===== src/rtl/rv32i_defs.vh =====
// rtl/rv32i_defs.vh - shared ALU operation and memory width codes
`ifndef RV32I_DEFS_VH
`define RV32I_DEFS_VH

`define ALU_ADD    4'd0
`define ALU_SUB    4'd1
`define ALU_SLL    4'd2
`define ALU_SLT    4'd3
`define ALU_SLTU   4'd4
`define ALU_XOR    4'd5
`define ALU_SRL    4'd6
`define ALU_SRA    4'd7
`define ALU_OR     4'd8
`define ALU_AND    4'd9
`define ALU_PASS_B 4'd10

`define MEM_BYTE   2'b00
`define MEM_HALF   2'b01
`define MEM_WORD   2'b10

`endif


===== src/rtl/rv32i_enc_pkg.sv =====
// rtl/rv32i_enc_pkg.sv - instruction classes, opcodes and immediate packing helpers
package rv32i_enc_pkg;

    typedef enum logic [3:0] {
        CLS_LUI    = 4'd0,
        CLS_AUIPC  = 4'd1,
        CLS_JAL    = 4'd2,
        CLS_JALR   = 4'd3,
        CLS_BRANCH = 4'd4,
        CLS_LOAD   = 4'd5,
        CLS_STORE  = 4'd6,
        CLS_OPIMM  = 4'd7,
        CLS_OP     = 4'd8,
        CLS_FENCE  = 4'd9,
        CLS_SYSTEM = 4'd10,
        CLS_LI     = 4'd11
    } cls_e;

    localparam logic [6:0] OPC_LUI    = 7'b0110111;
    localparam logic [6:0] OPC_AUIPC  = 7'b0010111;
    localparam logic [6:0] OPC_JAL    = 7'b1101111;
    localparam logic [6:0] OPC_JALR   = 7'b1100111;
    localparam logic [6:0] OPC_BRANCH = 7'b1100011;
    localparam logic [6:0] OPC_LOAD   = 7'b0000011;
    localparam logic [6:0] OPC_STORE  = 7'b0100011;
    localparam logic [6:0] OPC_OPIMM  = 7'b0010011;
    localparam logic [6:0] OPC_OP     = 7'b0110011;
    localparam logic [6:0] OPC_SYSTEM = 7'b1110011;
    localparam logic [31:0] FENCE_WORD = 32'h0FF0000F;

    // Each helper takes only the immediate bits that land in the word.
    function automatic logic [31:0] imm_i(input logic [11:0] imm, input logic [4:0] rs1,
                                          input logic [2:0] f3, input logic [4:0] rd,
                                          input logic [6:0] opc);
        return {imm, rs1, f3, rd, opc};
    endfunction

    function automatic logic [31:0] imm_s(input logic [11:0] imm, input logic [4:0] rs2,
                                          input logic [4:0] rs1, input logic [2:0] f3,
                                          input logic [6:0] opc);
        return {imm[11:5], rs2, rs1, f3, imm[4:0], opc};
    endfunction

    // imm holds offset bits [12:1]; bit 0 is implied zero.
    function automatic logic [31:0] imm_b(input logic [11:0] imm, input logic [4:0] rs2,
                                          input logic [4:0] rs1, input logic [2:0] f3,
                                          input logic [6:0] opc);
        return {imm[11], imm[9:4], rs2, rs1, f3, imm[3:0], imm[10], opc};
    endfunction

    function automatic logic [31:0] imm_u(input logic [19:0] imm, input logic [4:0] rd,
                                          input logic [6:0] opc);
        return {imm, rd, opc};
    endfunction

    // imm holds offset bits [20:1]; bit 0 is implied zero.
    function automatic logic [31:0] imm_j(input logic [19:0] imm, input logic [4:0] rd,
                                          input logic [6:0] opc);
        return {imm[19], imm[9:0], imm[10], imm[18:11], rd, opc};
    endfunction

endpackage


===== src/rtl/rv32i_encode_core.sv =====
// rtl/rv32i_encode_core.sv - combinational field-to-instruction encoder
`include "rv32i_defs.vh"

module rv32i_encode_core
    import rv32i_enc_pkg::*;
#(
    parameter int CHECK_IMM = 1
) (
    input  logic [3:0]  cls_i,
    input  logic [3:0]  alu_op_i,
    input  logic [1:0]  mem_width_i,
    input  logic        mem_unsigned_i,
    input  logic [2:0]  funct3_i,
    input  logic [4:0]  rd_i,
    input  logic [4:0]  rs1_i,
    input  logic [4:0]  rs2_i,
    input  logic [31:0] imm_i_val,
    output logic [31:0] instr_o,
    output logic        err_o,
    output logic        needs_second_o,
    output logic [31:0] second_instr_o
);

    localparam logic CHK = (CHECK_IMM != 0);

    logic [2:0]  alu_f3;
    logic        alu_alt;
    logic        alu_ok;
    logic        alu_shift;
    logic        fits_i, fits_b, fits_j, u_ok, sh_ok;
    logic [19:0] li_hi;
    logic [31:0] word;
    logic        bad;
    logic        two;

    assign fits_i = (&imm_i_val[31:11]) | ~(|imm_i_val[31:11]);
    assign fits_b = ((&imm_i_val[31:12]) | ~(|imm_i_val[31:12])) & ~imm_i_val[0];
    assign fits_j = ((&imm_i_val[31:20]) | ~(|imm_i_val[31:20])) & ~imm_i_val[0];
    assign u_ok   = ~(|imm_i_val[11:0]);
    assign sh_ok  = ~(|imm_i_val[31:5]);
    // Rounded upper part so that LUI hi + sign-extended lo reproduces imm.
    assign li_hi  = imm_i_val[31:12] + {19'd0, imm_i_val[11]};

    // Map the ALU operation to funct3 and the funct7 alternate bit.
    always_comb begin
        alu_f3    = 3'b000;
        alu_alt   = 1'b0;
        alu_ok    = 1'b1;
        alu_shift = 1'b0;
        case (alu_op_i)
            `ALU_ADD:  alu_f3 = 3'b000;
            `ALU_SUB:  begin alu_f3 = 3'b000; alu_alt = 1'b1; end
            `ALU_SLL:  begin alu_f3 = 3'b001; alu_shift = 1'b1; end
            `ALU_SLT:  alu_f3 = 3'b010;
            `ALU_SLTU: alu_f3 = 3'b011;
            `ALU_XOR:  alu_f3 = 3'b100;
            `ALU_SRL:  begin alu_f3 = 3'b101; alu_shift = 1'b1; end
            `ALU_SRA:  begin alu_f3 = 3'b101; alu_shift = 1'b1; alu_alt = 1'b1; end
            `ALU_OR:   alu_f3 = 3'b110;
            `ALU_AND:  alu_f3 = 3'b111;
            default:   alu_ok = 1'b0;
        endcase
    end

    // Build the primary word per class and flag anything unencodable.
    always_comb begin
        word           = 32'd0;
        bad            = 1'b0;
        two            = 1'b0;
        second_instr_o = 32'd0;
        case (cls_i)
            CLS_LUI: begin
                word = imm_u(imm_i_val[31:12], rd_i, OPC_LUI);
                bad  = CHK && !u_ok;
            end
            CLS_AUIPC: begin
                word = imm_u(imm_i_val[31:12], rd_i, OPC_AUIPC);
                bad  = CHK && !u_ok;
            end
            CLS_JAL: begin
                word = imm_j(imm_i_val[20:1], rd_i, OPC_JAL);
                bad  = CHK && !fits_j;
            end
            CLS_JALR: begin
                word = imm_i(imm_i_val[11:0], rs1_i, 3'b000, rd_i, OPC_JALR);
                bad  = CHK && !fits_i;
            end
            CLS_BRANCH: begin
                word = imm_b(imm_i_val[12:1], rs2_i, rs1_i, funct3_i, OPC_BRANCH);
                bad  = (funct3_i[2:1] == 2'b01) || (CHK && !fits_b);
            end
            CLS_LOAD: begin
                word = imm_i(imm_i_val[11:0], rs1_i, {mem_unsigned_i, mem_width_i}, rd_i, OPC_LOAD);
                bad  = (mem_width_i == 2'b11) || (mem_unsigned_i && mem_width_i == `MEM_WORD)
                       || (CHK && !fits_i);
            end
            CLS_STORE: begin
                word = imm_s(imm_i_val[11:0], rs2_i, rs1_i, {1'b0, mem_width_i}, OPC_STORE);
                bad  = (mem_width_i == 2'b11) || (CHK && !fits_i);
            end
            CLS_OPIMM: begin
                if (alu_shift) begin
                    word = {1'b0, alu_alt, 5'd0, imm_i_val[4:0], rs1_i, alu_f3, rd_i, OPC_OPIMM};
                    bad  = CHK && !sh_ok;
                end else begin
                    word = imm_i(imm_i_val[11:0], rs1_i, alu_f3, rd_i, OPC_OPIMM);
                    bad  = CHK && !fits_i;
                end
                if (!alu_ok || alu_op_i == `ALU_SUB) bad = 1'b1;
            end
            CLS_OP: begin
                word = {1'b0, alu_alt, 5'd0, rs2_i, rs1_i, alu_f3, rd_i, OPC_OP};
                bad  = !alu_ok;
            end
            CLS_FENCE:  word = FENCE_WORD;
            CLS_SYSTEM: word = {imm_i_val[11:0], 13'd0, OPC_SYSTEM};
            CLS_LI: begin
                if (fits_i) begin
                    word = imm_i(imm_i_val[11:0], 5'd0, 3'b000, rd_i, OPC_OPIMM);
                end else begin
                    word           = imm_u(li_hi, rd_i, OPC_LUI);
                    two            = |imm_i_val[11:0];
                    second_instr_o = imm_i(imm_i_val[11:0], rd_i, 3'b000, rd_i, OPC_OPIMM);
                end
            end
            default: bad = 1'b1;
        endcase
    end

    assign err_o          = bad;
    assign instr_o        = bad ? 32'd0 : word;
    assign needs_second_o = two && !bad;

endmodule


===== src/rtl/rv32i_instr_encoder.sv =====
// rtl/rv32i_instr_encoder.sv - request-to-instruction stream encoder with LI expansion
module rv32i_instr_encoder
    import rv32i_enc_pkg::*;
#(
    parameter int CHECK_IMM = 1
) (
    input  logic        clk,
    input  logic        rst,
    input  logic        req_valid,
    output logic        req_ready,
    input  logic [3:0]  req_class,
    input  logic [3:0]  req_alu_op,
    input  logic [1:0]  req_mem_width,
    input  logic        req_mem_unsigned,
    input  logic [2:0]  req_funct3,
    input  logic [4:0]  req_rd,
    input  logic [4:0]  req_rs1,
    input  logic [4:0]  req_rs2,
    input  logic [31:0] req_imm,
    output logic        out_valid,
    input  logic        out_ready,
    output logic [31:0] out_instr,
    output logic        out_last,
    output logic        out_err
);

    localparam logic [1:0] ST_IDLE  = 2'd0;
    localparam logic [1:0] ST_BEAT1 = 2'd1;
    localparam logic [1:0] ST_BEAT2 = 2'd2;

    logic [1:0]  state_q, state_d;
    logic        valid_q, valid_d;
    logic [31:0] instr_q, instr_d;
    logic        last_q, last_d;
    logic        err_q, err_d;
    logic [31:0] second_q, second_d;

    logic [31:0] core_instr, core_second;
    logic        core_err, core_two;
    logic        accept, fire;

    rv32i_encode_core #(.CHECK_IMM(CHECK_IMM)) u_core (
        .cls_i          (req_class),
        .alu_op_i       (req_alu_op),
        .mem_width_i    (req_mem_width),
        .mem_unsigned_i (req_mem_unsigned),
        .funct3_i       (req_funct3),
        .rd_i           (req_rd),
        .rs1_i          (req_rs1),
        .rs2_i          (req_rs2),
        .imm_i_val      (req_imm),
        .instr_o        (core_instr),
        .err_o          (core_err),
        .needs_second_o (core_two),
        .second_instr_o (core_second)
    );

    // A new request can enter whenever the output slot empties this cycle.
    assign req_ready = (state_q == ST_IDLE) || (last_q && out_ready);
    assign accept    = req_valid && req_ready;
    assign fire      = valid_q && out_ready;

    // Next-state: load a fresh request, advance to the LI second beat, or drain.
    always_comb begin
        state_d  = state_q;
        valid_d  = valid_q;
        instr_d  = instr_q;
        last_d   = last_q;
        err_d    = err_q;
        second_d = second_q;
        if (accept) begin
            state_d  = ST_BEAT1;
            valid_d  = 1'b1;
            instr_d  = core_instr;
            err_d    = core_err;
            last_d   = !core_two;
            second_d = core_second;
        end else if (fire) begin
            if (!last_q) begin
                state_d = ST_BEAT2;
                instr_d = second_q;
                last_d  = 1'b1;
                err_d   = 1'b0;
            end else begin
                state_d = ST_IDLE;
                valid_d = 1'b0;
                instr_d = 32'd0;
                last_d  = 1'b0;
                err_d   = 1'b0;
            end
        end
    end

    // Output and FSM registers; reset drops any pending second beat.
    always_ff @(posedge clk) begin
        if (rst) begin
            state_q  <= ST_IDLE;
            valid_q  <= 1'b0;
            instr_q  <= 32'd0;
            last_q   <= 1'b0;
            err_q    <= 1'b0;
            second_q <= 32'd0;
        end else begin
            state_q  <= state_d;
            valid_q  <= valid_d;
            instr_q  <= instr_d;
            last_q   <= last_d;
            err_q    <= err_d;
            second_q <= second_d;
        end
    end

    assign out_valid = valid_q;
    assign out_instr = instr_q;
    assign out_last  = last_q;
    assign out_err   = err_q;

endmodule


===== config.mk =====
export PLATFORM = ihp-sg13g2
export DESIGN_NAME = rv32i_instr_encoder
export DESIGN_NICKNAME = d
export VERILOG_FILES = /design/src/rtl/rv32i_enc_pkg.sv /design/src/rtl/rv32i_encode_core.sv /design/src/rtl/rv32i_instr_encoder.sv
export VERILOG_INCLUDE_DIRS = /design/src /design/src/rtl
export SDC_FILE = /design/constraint.sdc
export NUM_CORES = 1
export LEC_CHECK = 0
export BUFFER_PORTS_ARGS = -buffer_cell sg13g2_buf_4
export CAP_MARGIN = 15
export CORE_MARGIN = 24
export CORE_UTILIZATION = 50
export CTS_CLUSTER_SIZE = 7
export DETAILED_ROUTE_END_ITERATION = 16
export PLACE_DENSITY = 0.78
export SKIP_LAST_GASP = 1
export SLEW_MARGIN = 10
export SYNTH_ARGS = -nofsm -noshare
export SYNTH_HDL_FRONTEND = slang
export SYNTH_SLANG_ARGS = --single-unit
export TNS_END_PERCENT = 50

===== constraint.sdc =====
create_clock -name clk -period 1.62 [get_ports clk]
set_input_delay 0.324 -clock clk [delete_from_list [all_inputs] [get_ports clk]]
set_output_delay 0.324 -clock clk [all_outputs]
set_load 0.02 [all_outputs]

==> metrics.md, run 1 <==
| Metric | Value |
|---|---|
| Sw Pwr | 671.7 uW |
| Hold path depth | 3 |
| GRT Residual Overflow | 0 |
| Worst setup SP type | input port |
| Port Buffers | 100 |
| Pins Over Slew Limit | 0 |
| Row cnt | 30 |
| Crit-path max FO | 8 |
| WL/cell | 26.89 um |
| Period utilization | 101.6% |
| Worst-path clk slew | 0.05 ns |
| Initial Util | 52.00% |
| Sequential power share | 62.4% |
| Fin nets | 834 |
| Initial DRC count | 387 |
| Final WS setup | -0.02640 ns |
| Pleak | 0.2840 uW |
| Top post-synthesis cells by area | dfrbpq_1, o21ai_1, a22oi_1 |
| WS Path Type | input port to flip-flop |
| Via/cell ratio | 6.186 |
| MaxCap Viol Count | 0 |
| CORE AREA | 0.01334 mm^2 |
| CTS tree | done |
| Layout area overhead | 39.98% |
| Mux cell area share after synthesis | 0.2617% |
| Max stage delay cell, worst path | or4_1 |
| Cells after synthesis | 513 |
| Post-synthesis compound-gate area fraction | 27.93% |
| H-tree Lvls | 3 |
| Die Ht | 165.8 um |
| Ratio of cells with drive above 1 in the final layout | 17.69% |
| Largest family of logic cells by synthesized area | compound AO/OA/AOI/OAI gates |
| Fin crit period | 1.646 ns |
| Leading cell type in the layout, fill and taps excluded | buf_1 |
| Crit path cell chain | buf_4, or4_1, nor4_2, o21ai_1, a221oi_1, nand4_1, buf_1, buf_2, buf_1, o21ai_1, nor2b_1 |
| Post-layout util | 72.79% |
| Net Sw Frac | 22.21% |
| DRT antenna net count | 0 |
| Clk sinks | 54 |
| Synth top area share | 38.16% |
| Die ar. | 0.02748 mm^2 |
| Slowest stage delay, CP | 0.27 ns |
| Pins over their fanout limit | 0 |
| Vias in the first global route | 4709 |
| Root Driver | buf_4 |
| Hold Crit Class | input port to flip-flop |
| Mean Syn Cell Area | 13.52 um^2 |
| DP Wirelength | 17530 um |
| Total CTS buffers | 9 |
| Clock latency on the worst-skew pair | 0.24 ns |
| Cell taking the most area after synthesis | dfrbpq_1 |
| Num ports | 101 |
| DIE WIDTH | 165.8 um |
| Antenna Cells | 0 |
| Final Setup Violations | 2 |
| Status | finished, violations left |
| Clk_skew | 0.009908 ns |
| Final GP Congestion | 0.5200 |
| Failing checks | negative setup slack |
| Worst IR drop on VDD | 6966 uV |
| Largest net degree at the start of global routing | 9 |
| Drt first pass iters | 4 |
| First-pass GRT wire length | 31690 um |
| Placed cells | 750 |
| P_int | 2352 uW |
| RSZ-0062 raised after global routing | yes |
| R2R cell count | 10 |
| Xor/xnor share of the synthesized area | 2.303% |
| Most frequent cells in the layout | buf_1, buf_4, o21ai_1, dfrbpq_1, tiehi |
| CP Capture Type | flip-flop |
| Overall routed net length | 20680 um |
| Worst slew pin tran | 0.3073 ns |
| DRC violations left | 0 |
| Critical Path RT | 1.73 ns |
| Via count | 4757 |
| Clock Path Buffers | 2 |
| Clock power frac | 16.6% |
| Fmax | 607.4 MHz |
| Tap Cells | 0 |
| Syn Std Cell Area | 0.006935 mm^2 |
| Final hold viol count | 0 |
| Total Power | 3024 uW |
| Sequential share of the synthesized area | 38.16% |
| Combinational share of power | 20.9% |
| Syn. warnings | 1 |
| Slew headroom | 87.74% |
| Layout Cells excl Fill | 769 |
| Distinct cells, synth | 31 |
| Number of synthesized register bits | 54 |
| Initial antenna violation count | 0 |
| Simple-gate share of the synthesized area | 22.95% |
| Total GRT Usage | 9.869% |
| Critical Path AT | 1.76 ns |
| Pwr Density | 311.5 mW/mm^2 |
## power groups by stage
stage	Sequential, uW	Clock, uW	Combinational, uW
global placement	1910	0	595
detailed placement	1920	0	608
CTS	1890	513	610
floorplan	1930	0	286
global route	1890	565	687
finish	1890	503	633
## path summary, 6_finish.rpt
| check | startpoint | to | slack [ns] |
|---|---|---|---|
| setup / recovery | req_imm[7] | out_instr[28]$_SDFFE_PP0P_ | -0.03 |
| hold / removal | req_rd[3] | second_q[18]$_SDFFE_PP0P_ | 0.28 |
| setup reg to reg | out_last$_SDFFE_PP0P_ | out_instr[28]$_SDFFE_PP0P_ | 0.06 |
| hold reg to reg | out_instr[13]$_SDFFE_PP0P_ | out_instr[13]$_SDFFE_PP0P_ | 0.29 |
## area by class of cell
cell class | count | area [um^2]
timing repair buffer | 236 | 2589
clock inverter | 2 | 10.89
fill | 671 | 3629
clock buffer | 9 | 130.6
inverter | 33 | 179.6
sequential | 54 | 2645
tie | 54 | 391.9
multi-input combinational | 381 | 3759
## cell families after synthesis
family                 after synthesis
AO/OA/AOI/OAI                      189
AND/OR/NAND/NOR                    180
buffers and inverters               77
flip-flops                          54
XOR/XNOR                            11
multiplexers                         1
other                                1
## state kept, by name, indices dropped and copies added, names as in the netlist
| name | count |
|---|---|
| out_last | 1 |
| out_instr | 31 |
| out_valid | 1 |
| out_err | 1 |
| state_q | 2 |
| second_q | 18 |
## critical path, delay by kind of cell
| family | cells | cell delay [ns] |
|---|---|---|
| buffers and inverters | 4 | 0.35 |
| AOI/OAI and AO/OA | 3 | 0.33 |
| and+or+nand+nor | 4 | 0.75 |
## per-stage QoR
stage	hold slack, ns	setup slack [ns]	cell area, um^2	setup TNS, ns
finish	0.2814	-0.02640	9707	-0.02787
global route	0.2681	-0.08039	9707	-0.4006
CTS	0.2666	0.003419	9566	0
detailed placement	0.2832	-0.2422	9424	-7.134
global placement	0.2750	-0.1341	9424	-3.149
floorplan	0.2773	-0.03682	7368	-0.3649
## metal layers
metal | GRT usage, % | routed length, um
Metal3 | 14.73 | 8719
Metal4 | 0.4621 | 1303
Metal2 | 25.53 | 10660
Metal5 | 0 | 0
## cell usage after synthesis (all sizes together)
master / n
a221oi: 19
a21o: 10
nand4: 14
nor3: 13
tiehi: 1
a22oi: 46
a21oi: 39
and2: 12
buf: 44
xor2: 3
nor2b: 12
or4: 4
o21ai: 75
inv: 33
xnor2: 8
nand2b: 11
and4: 3
nor4: 11
nand3: 10
and3: 1
nand2: 50
or2: 4
nand3b: 1
dfrbpq: 54
mux2: 1
nor2: 33
or3: 1
## what timing repair did
action                                  CTS  global route
endpoints found under the setup margin    0            27
endpoints found under the hold margin     0             0
setup buffers                             0             8
resized for setup                         0             8
hold buffers                              0             0
No activity file was read; power rests on OpenSTA's default activity.
==> run 2: changes to the inputs <==
--- a/config.mk
+++ b/config.mk
@@ -8,6 +8,7 @@
 export LEC_CHECK = 0
 export BUFFER_PORTS_ARGS = -buffer_cell sg13g2_buf_4
 export CAP_MARGIN = 15
+export CORE_ASPECT_RATIO = 2
 export CORE_MARGIN = 24
 export CORE_UTILIZATION = 50
 export CTS_CLUSTER_SIZE = 7
==> run 2 against run 1 <==
Compared with the run above: the run still ends with negative setup slack unresolved; fmax increased by 0.14%; critical path depth decreased by 1; combinational power increased by 3%; total power increased by 8.3%; wire length increased by 2.3%; highest routed layer is now Metal5; via count increased by 1.1%; setup slack improved by 0.0022 ns; cell area increased by 2.3%.
==> metrics.md, run 2 (synthesis gave the netlist of run 1 again) <==
| Metric | Value |
|---|---|
| Final Setup Violations | 7 (was 2) |
| Clock latency on the worst-skew pair | 0.18 ns (was 0.24 ns) |
| Largest net degree at the start of global routing | 9 (unchanged) |
| Vias in the first global route | 4627 (was 4709) |
| Clk sinks | 54 (unchanged) |
| Fin nets | 841 (was 834) |
| Crit path cell chain | buf_4, or4_1, nor4_1, a21oi_1, o21ai_1, nand4_1, nand3b_1, buf_4, buf_8, o21ai_1 (was buf_4, or4_1, nor4_2, o21ai_1, a221oi_1, nand4_1, buf_1, buf_2, buf_1, o21ai_1, nor2b_1) |
| Worst slew pin tran | 0.3311 ns (was 0.3073 ns) |
| Total GRT Usage | 10.19% (was 9.869%) |
| Initial Util | 51.38% (was 52.00%) |
| Overall routed net length | 21160 um (was 20680 um) |
| Storage element area | 0.002645 mm^2 (unchanged) |
| WL/cell | 27.26 um (was 26.89 um) |
| Clk_skew | 0.003056 ns (was 0.009908 ns) |
| Die Ht | 214.6 um (was 165.8 um) |
| WS Path Type | input port to flip-flop (unchanged) |
| GRT Residual Overflow | 0 (unchanged) |
| Fin crit period | 1.644 ns (was 1.646 ns) |
| Critical Path AT | 1.68 ns (was 1.76 ns) |
| Max stage delay cell, worst path | or4_1 (unchanged) |
| Period utilization | 101.5% (was 101.6%) |
| CTS tree | done (unchanged) |
| DRT antenna net count | 0 (unchanged) |
| Crit-path max FO | 5 (was 8) |
| Leading cell type in the layout, fill and taps excluded | buf_1 (unchanged) |
| MaxCap Viol Count | 0 (unchanged) |
| Ratio of cells with drive above 1 in the final layout | 18.30% (was 17.69%) |
| Num ports | 101 (unchanged) |
| Layout Cells excl Fill | 776 (was 769) |
| Final hold viol count | 0 (unchanged) |
| Die ar. | 0.02817 mm^2 (was 0.02748 mm^2) |
| Hold Crit Class | flip-flop to flip-flop (was input port to flip-flop) |
| Worst setup SP type | input port (unchanged) |
| Initial DRC count | 473 (was 387) |
| Fmax | 608.2 MHz (was 607.4 MHz) |
| RSZ-0062 raised after global routing | yes (unchanged) |
| Crit path max-delay family | simple AND/OR/NAND/NOR gates (unchanged) |
| Footprint of the multi-input gates | 0.003776 mm^2 (was 0.003759 mm^2) |
| TNS Setup | -0.08134 ns (was -0.02787 ns) |
| Via count | 4810 (was 4757) |
| CP Capture Type | flip-flop (unchanged) |
| Worst IR drop on VDD | 5035 uV (was 6966 uV) |
| DIE WIDTH | 131.3 um (was 165.8 um) |
| Pleak | 0.2853 uW (was 0.2840 uW) |
| Pins over their fanout limit | 0 (unchanged) |
| Status | finished, violations left (unchanged) |
| CORE AREA | 0.01350 mm^2 (was 0.01334 mm^2) |
| Root Driver | buf_8 (was buf_4) |
| Total CTS buffers | 9 (unchanged) |
| H-tree Lvls | 3 (unchanged) |
| Via/cell ratio | 6.198 (was 6.186) |
| Placed cells | 758 (was 750) |
| Pins Over Slew Limit | 0 (unchanged) |
| Initial antenna violation count | 0 (unchanged) |
| Fillers | 686 (was 671) |
| Failing checks | negative setup slack (unchanged) |
| Most frequent cells in the layout | buf_1, buf_4, o21ai_1, dfrbpq_1, tiehi (unchanged) |
| Final WS setup | -0.02418 ns (was -0.02640 ns) |
| Slowest stage delay, CP | 0.23 ns (was 0.27 ns) |
| Worst-path clk slew | 0.03 ns (was 0.05 ns) |
| Worst hold margin | 0.2927 ns (was 0.2814 ns) |
| CP bufs+invs | 3 (was 4) |
| Row cnt | 43 (was 30) |
| Critical Path RT | 1.66 ns (was 1.73 ns) |
| Layout area overhead | 43.14% (was 39.98%) |
| Port Buffers | 100 (unchanged) |
| Antenna Cells | 0 (unchanged) |
| Tap Cells | 0 (unchanged) |
| Slew headroom | 86.79% (was 87.74%) |
| DRC violations left | 0 (unchanged) |
| Pwr Density | 329.9 mW/mm^2 (was 311.5 mW/mm^2) |
| Final GP Congestion | 0.5745 (was 0.5200) |
| Drt first pass iters | 5 (was 4) |
| DP Wirelength | 18300 um (was 17530 um) |
| First-pass GRT wire length | 31820 um (was 31690 um) |
| Clock Path Buffers | 2 (unchanged) |
| Max reg flops | 31 (unchanged) |
run 2: per-stage QoR:
stage / util, % / worst slack, ns / power, uW / area [um^2]
after floorplan: - / -0.03682 / 2216 / 7368
after detailed placement: 70.76 / -0.2578 / 2538 / 9551
after global placement: 70.76 / -0.1278 / 2528 / 9551
after CTS: 72.90 / -0.006464 / 3274 / 9839
after global routing: 73.54 / -0.06084 / 3393 / 9927
final: 73.54 / -0.02418 / 3275 / 9927
run 2: what timing repair did:
action | in CTS | in global routing
pin swaps | 7 | 8
endpoints found under the setup margin | 20 | 40
setup buffers | 2 | 5
resized for setup | 5 | 7
gates cloned | 0 | 0
hold buffers | 0 | 0
run 2: worst reg2reg max path: cells and delay by family, from the launching register on:
family | cells | stage delay (ns)
flops | 1 | 0.27
buf+inv | 2 | 0.21
compound gates | 4 | 0.44
simple gates | 3 | 0.44
run 2: final timing paths:
check,slack [ns],cells after the start,from,endpoint
min reg2reg,0.29,2,out_instr[13]$_SDFFE_PP0P_,out_instr[13]$_SDFFE_PP0P_
max,-0.02,10,req_imm[12],out_instr[5]$_SDFFE_PP0P_
min,0.29,2,out_instr[13]$_SDFFE_PP0P_,out_instr[13]$_SDFFE_PP0P_
max reg2reg,0.11,9,out_last$_SDFFE_PP0P_,out_instr[5]$_SDFFE_PP0P_
run 2: power breakdown:
group / switching (uW) / internal [uW]
clock network: 316 / 412
registers: 24.9 / 1870
logic: 357 / 292
run 2: routing by layer:
metal   GRT usage (%)  up-vias  routed length, um
Metal1              -     2375                  -
Metal2          28.73     2140              11160
Metal3          12.64      287               7571
Metal4          1.738        8               2400
Metal5              0        -                 24
run 2: cell type report:
cell class	instances	area share, %
repair buffers	243	27.31
tie cells	54	3.948
flip-flops and latches	54	26.65
clock inverters	2	0.1097
inverters	33	1.810
clock buffers	9	2.139
multi-input cells	381	38.04
==> run 3: changes to the inputs <==
==> constraint.sdc (replaced) <==
create_clock -name clk -period 1.62 [get_ports clk]
set_input_delay 0.324 -clock clk [delete_from_list [all_inputs] [get_ports clk]]
set_output_delay 0.324 -clock clk [all_outputs]
set_load 0.1 [all_outputs]
==> run 3 against run 2 <==
Compared with the run above: the run still ends with negative setup slack unresolved; sequential share of layout area is 0.18 points lower; register-to-register slack improved by 0.07 ns; setup slack improved by 0.011 ns; wire length up 3.1%; hold slack got worse by 0.0062 ns; highest routed layer unchanged; cell area is 0.77% higher; sequential power hardly changed; flip-flop and latch count stayed put; die area is the same.
==> metrics.md, run 3 (synthesis gave the netlist of run 1 again) <==
| Metric | Value |
|---|---|
| Tap Cells | 0 (unchanged) |
| Clk sinks | 54 (unchanged) |
| Fin nets | 845 (was 841) |
| CTS tree | done (unchanged) |
| Hold path depth | 2 (unchanged) |
| Initial antenna violation count | 0 (unchanged) |
| Port Buffers | 100 (unchanged) |
| Worst setup SP type | input port (unchanged) |
| Combinational share of power | 22.9% (was 19.8%) |
| Drt first pass iters | 4 (was 5) |
| Period utilization | 100.8% (was 101.5%) |
| Reg2Reg Capture Point | out_instr[21]$_SDFFE_PP0P_ (was out_instr[5]$_SDFFE_PP0P_) |
| Final Setup Violations | 1 (was 7) |
| Pleak | 0.2795 uW (was 0.2853 uW) |
| Antenna Cells | 0 (unchanged) |
| Worst r2r src | out_last$_SDFFE_PP0P_ (unchanged) |
| DRC violations left | 0 (unchanged) |
| CP Capture Type | flip-flop (unchanged) |
| R2R cell count | 8 (was 9) |
| Hold Crit Class | flip-flop to flip-flop (unchanged) |
| DP Wirelength | 18800 um (was 18300 um) |
| Critical Path RT | 1.66 ns (about the same) |
| TNS Setup | -0.01307 ns (was -0.08134 ns) |
| Final hold viol count | 0 (unchanged) |
| Slew headroom | 85.01% (was 86.79%) |
| Via/cell ratio | 6.366 (was 6.198) |
| Net Sw Frac | 25.10% (was 21.31%) |
| Max reg flops | 31 (unchanged) |
| Crit-path max FO | 5 (unchanged) |
| Hold Crit Endpoint | out_instr[3]$_SDFFE_PP0P_ (was out_instr[13]$_SDFFE_PP0P_) |
| Fillers | 679 (was 686) |
| Initial Util | 51.38% (unchanged) |
| Pins Over Slew Limit | 0 (unchanged) |
| GRT Residual Overflow | 0 (unchanged) |
| Ratio of cells with drive above 1 in the final layout | 18.85% (was 18.30%) |
| Die ar. | 0.02817 mm^2 (unchanged) |
| Total GRT Usage | 10.50% (was 10.19%) |
| RSZ-0062 raised after global routing | yes (unchanged) |
| Num ports | 101 (unchanged) |
| Layout Cells excl Fill | 785 (was 776) |
| WL/cell | 27.79 um (was 27.26 um) |
| Overall routed net length | 21810 um (was 21160 um) |
| Layout area overhead | 44.24% (was 43.14%) |
| Leading cell type in the layout, fill and taps excluded | buf_1 (unchanged) |
| Clock latency on the worst-skew pair | 0.18 ns (about the same) |
| Total Power | 3486 uW (was 3275 uW) |
| Worst hold margin | 0.2865 ns (was 0.2927 ns) |
| Fmax | 612.3 MHz (was 608.2 MHz) |
| Sw Pwr | 875.0 uW (was 698.0 uW) |
| H-tree Lvls | 3 (unchanged) |
| Placed cells | 762 (was 758) |
| CORE AREA | 0.01350 mm^2 (unchanged) |
| Most frequent cells in the layout | buf_1, buf_4, o21ai_1, tiehi, dfrbpq_1 (was buf_1, buf_4, o21ai_1, dfrbpq_1, tiehi) |
| Worst slew pin tran | 0.3758 ns (was 0.3311 ns) |
| Clock power frac | 22.7% (was 22.3%) |
| CTS hold repair buffers | 0 (unchanged) |
| Vias in the first global route | 4696 (was 4627) |
| Clock Path Buffers | 2 (unchanged) |
| Worst-path clk slew | 0.03 ns (about the same) |
| Worst IR drop on VDD | 2385 uV (was 5035 uV) |
| HP Start | out_instr[3]$_SDFFE_PP0P_ (was out_instr[13]$_SDFFE_PP0P_) |
| Failing checks | negative setup slack (unchanged) |
| Die Ht | 214.6 um (unchanged) |
| WS Path Type | input port to flip-flop (unchanged) |
| Final WS setup | -0.01307 ns (was -0.02418 ns) |
| Row cnt | 43 (unchanged) |
| Pwr Density | 348.5 mW/mm^2 (was 329.9 mW/mm^2) |
| Clk_skew | 0.003339 ns (was 0.003056 ns) |
| Sequential power share | 54.4% (was 57.9%) |
| Total CTS buffers | 9 (unchanged) |
| Reg2reg setup slack | 0.18 ns (was 0.11 ns) |
| Via count | 4997 (was 4810) |
| P_int | 2611 uW (was 2576 uW) |
| Initial DRC count | 454 (was 473) |
| Pins over their fanout limit | 0 (unchanged) |
| First-pass GRT wire length | 32570 um (was 31820 um) |
| Root Driver | buf_8 (unchanged) |
| DRT antenna net count | 0 (unchanged) |
| Fin crit period | 1.633 ns (was 1.644 ns) |
| DIE WIDTH | 131.3 um (unchanged) |
| Largest net degree at the start of global routing | 9 (unchanged) |
| Status | finished, violations left (unchanged) |
| Final GP Congestion | 0.6026 (was 0.5745) |
| Critical Path AT | 1.67 ns (was 1.68 ns) |
| MaxCap Viol Count | 0 (unchanged) |
[run 3: worst max-delay path by stage]
stage	startpoint	endpoint	slack (ns)
after global routing	req_imm[18]	out_instr[10]$_SDFFE_PP0P_	-0.05
after CTS	req_imm[4]	out_instr[10]$_SDFFE_PP0P_	0.003
after global placement	req_imm[8]	out_instr[24]$_SDFFE_PP0P_	-0.12
after detailed placement	req_imm[4]	out_instr[26]$_SDFFE_PP0P_	-0.17
after floorplan	req_imm[16]	out_instr[12]$_SDFFE_PP0P_	-0.04
final	req_imm[18]	out_instr[10]$_SDFFE_PP0P_	-0.01
[run 3: metrics by stage]
step / instance area (um^2) / worst slack [ns] / utilization (%)
6_report: 10000 / -0.01307 / 74.11
5_1_grt: 10000 / -0.05474 / 74.11
4_1_cts: 9785 / 0.002649 / 72.50
3_5_place_dp: 9526 / -0.1704 / 70.57
3_3_place_gp: 9526 / -0.1182 / 70.57
2_1_floorplan: 7370 / -0.03777 / -
[run 3: metal layers]
| layer | share of wire [%] | up-vias | wire (um) | track usage, % |
|---|---|---|---|---|
| Metal5 | 0.092 | - | 20 | 0 |
| Metal2 | 52 | 2263 | 11410 | 29.49 |
| Metal1 | - | 2388 | - | - |
| Metal3 | 35 | 340 | 7639 | 12.72 |
| Metal4 | 13 | 6 | 2739 | 2.268 |
[run 3: worst max-delay path, stage by stage]
cell and delay (ns):
buf_4 0.06, or4_1 0.25, nor4_2 0.16, a21oi_1 0.11
o21ai_1 0.12, nand4_1 0.18, nand3b_1 0.16, buf_4 0.12
buf_8 0.08, o21ai_1 0.11
[run 3: what timing repair did]
action	4_1_cts	5_1_grt
resized for setup	0	21
endpoints found under the hold margin	0	0
setup buffers	0	8
endpoints found under the setup margin	0	46
[run 3: layout make-up]
cell class                      instances  area [um^2]  area share (%)
Timing Repair Buffer                  247         2743           27.43
Clock inverter                          2        10.89          0.1088
Clock buffer                           14        248.6           2.485
Multi-Input combinational cell        381         3781           37.80
Sequential cell                        54         2647           26.46
Inverter                               33        179.6           1.796
Tie cell                               54        391.9           3.918
[run 3: power groups by stage]
stage                     clock network [uW]  registers (uW)  logic (uW)
after floorplan                            0            2060         302
after global placement                     0            1910         760
after detailed placement                   0            1920         772
after CTS                                802            1900         774
after global routing                     847            1900         853
final                                    790            1900         799
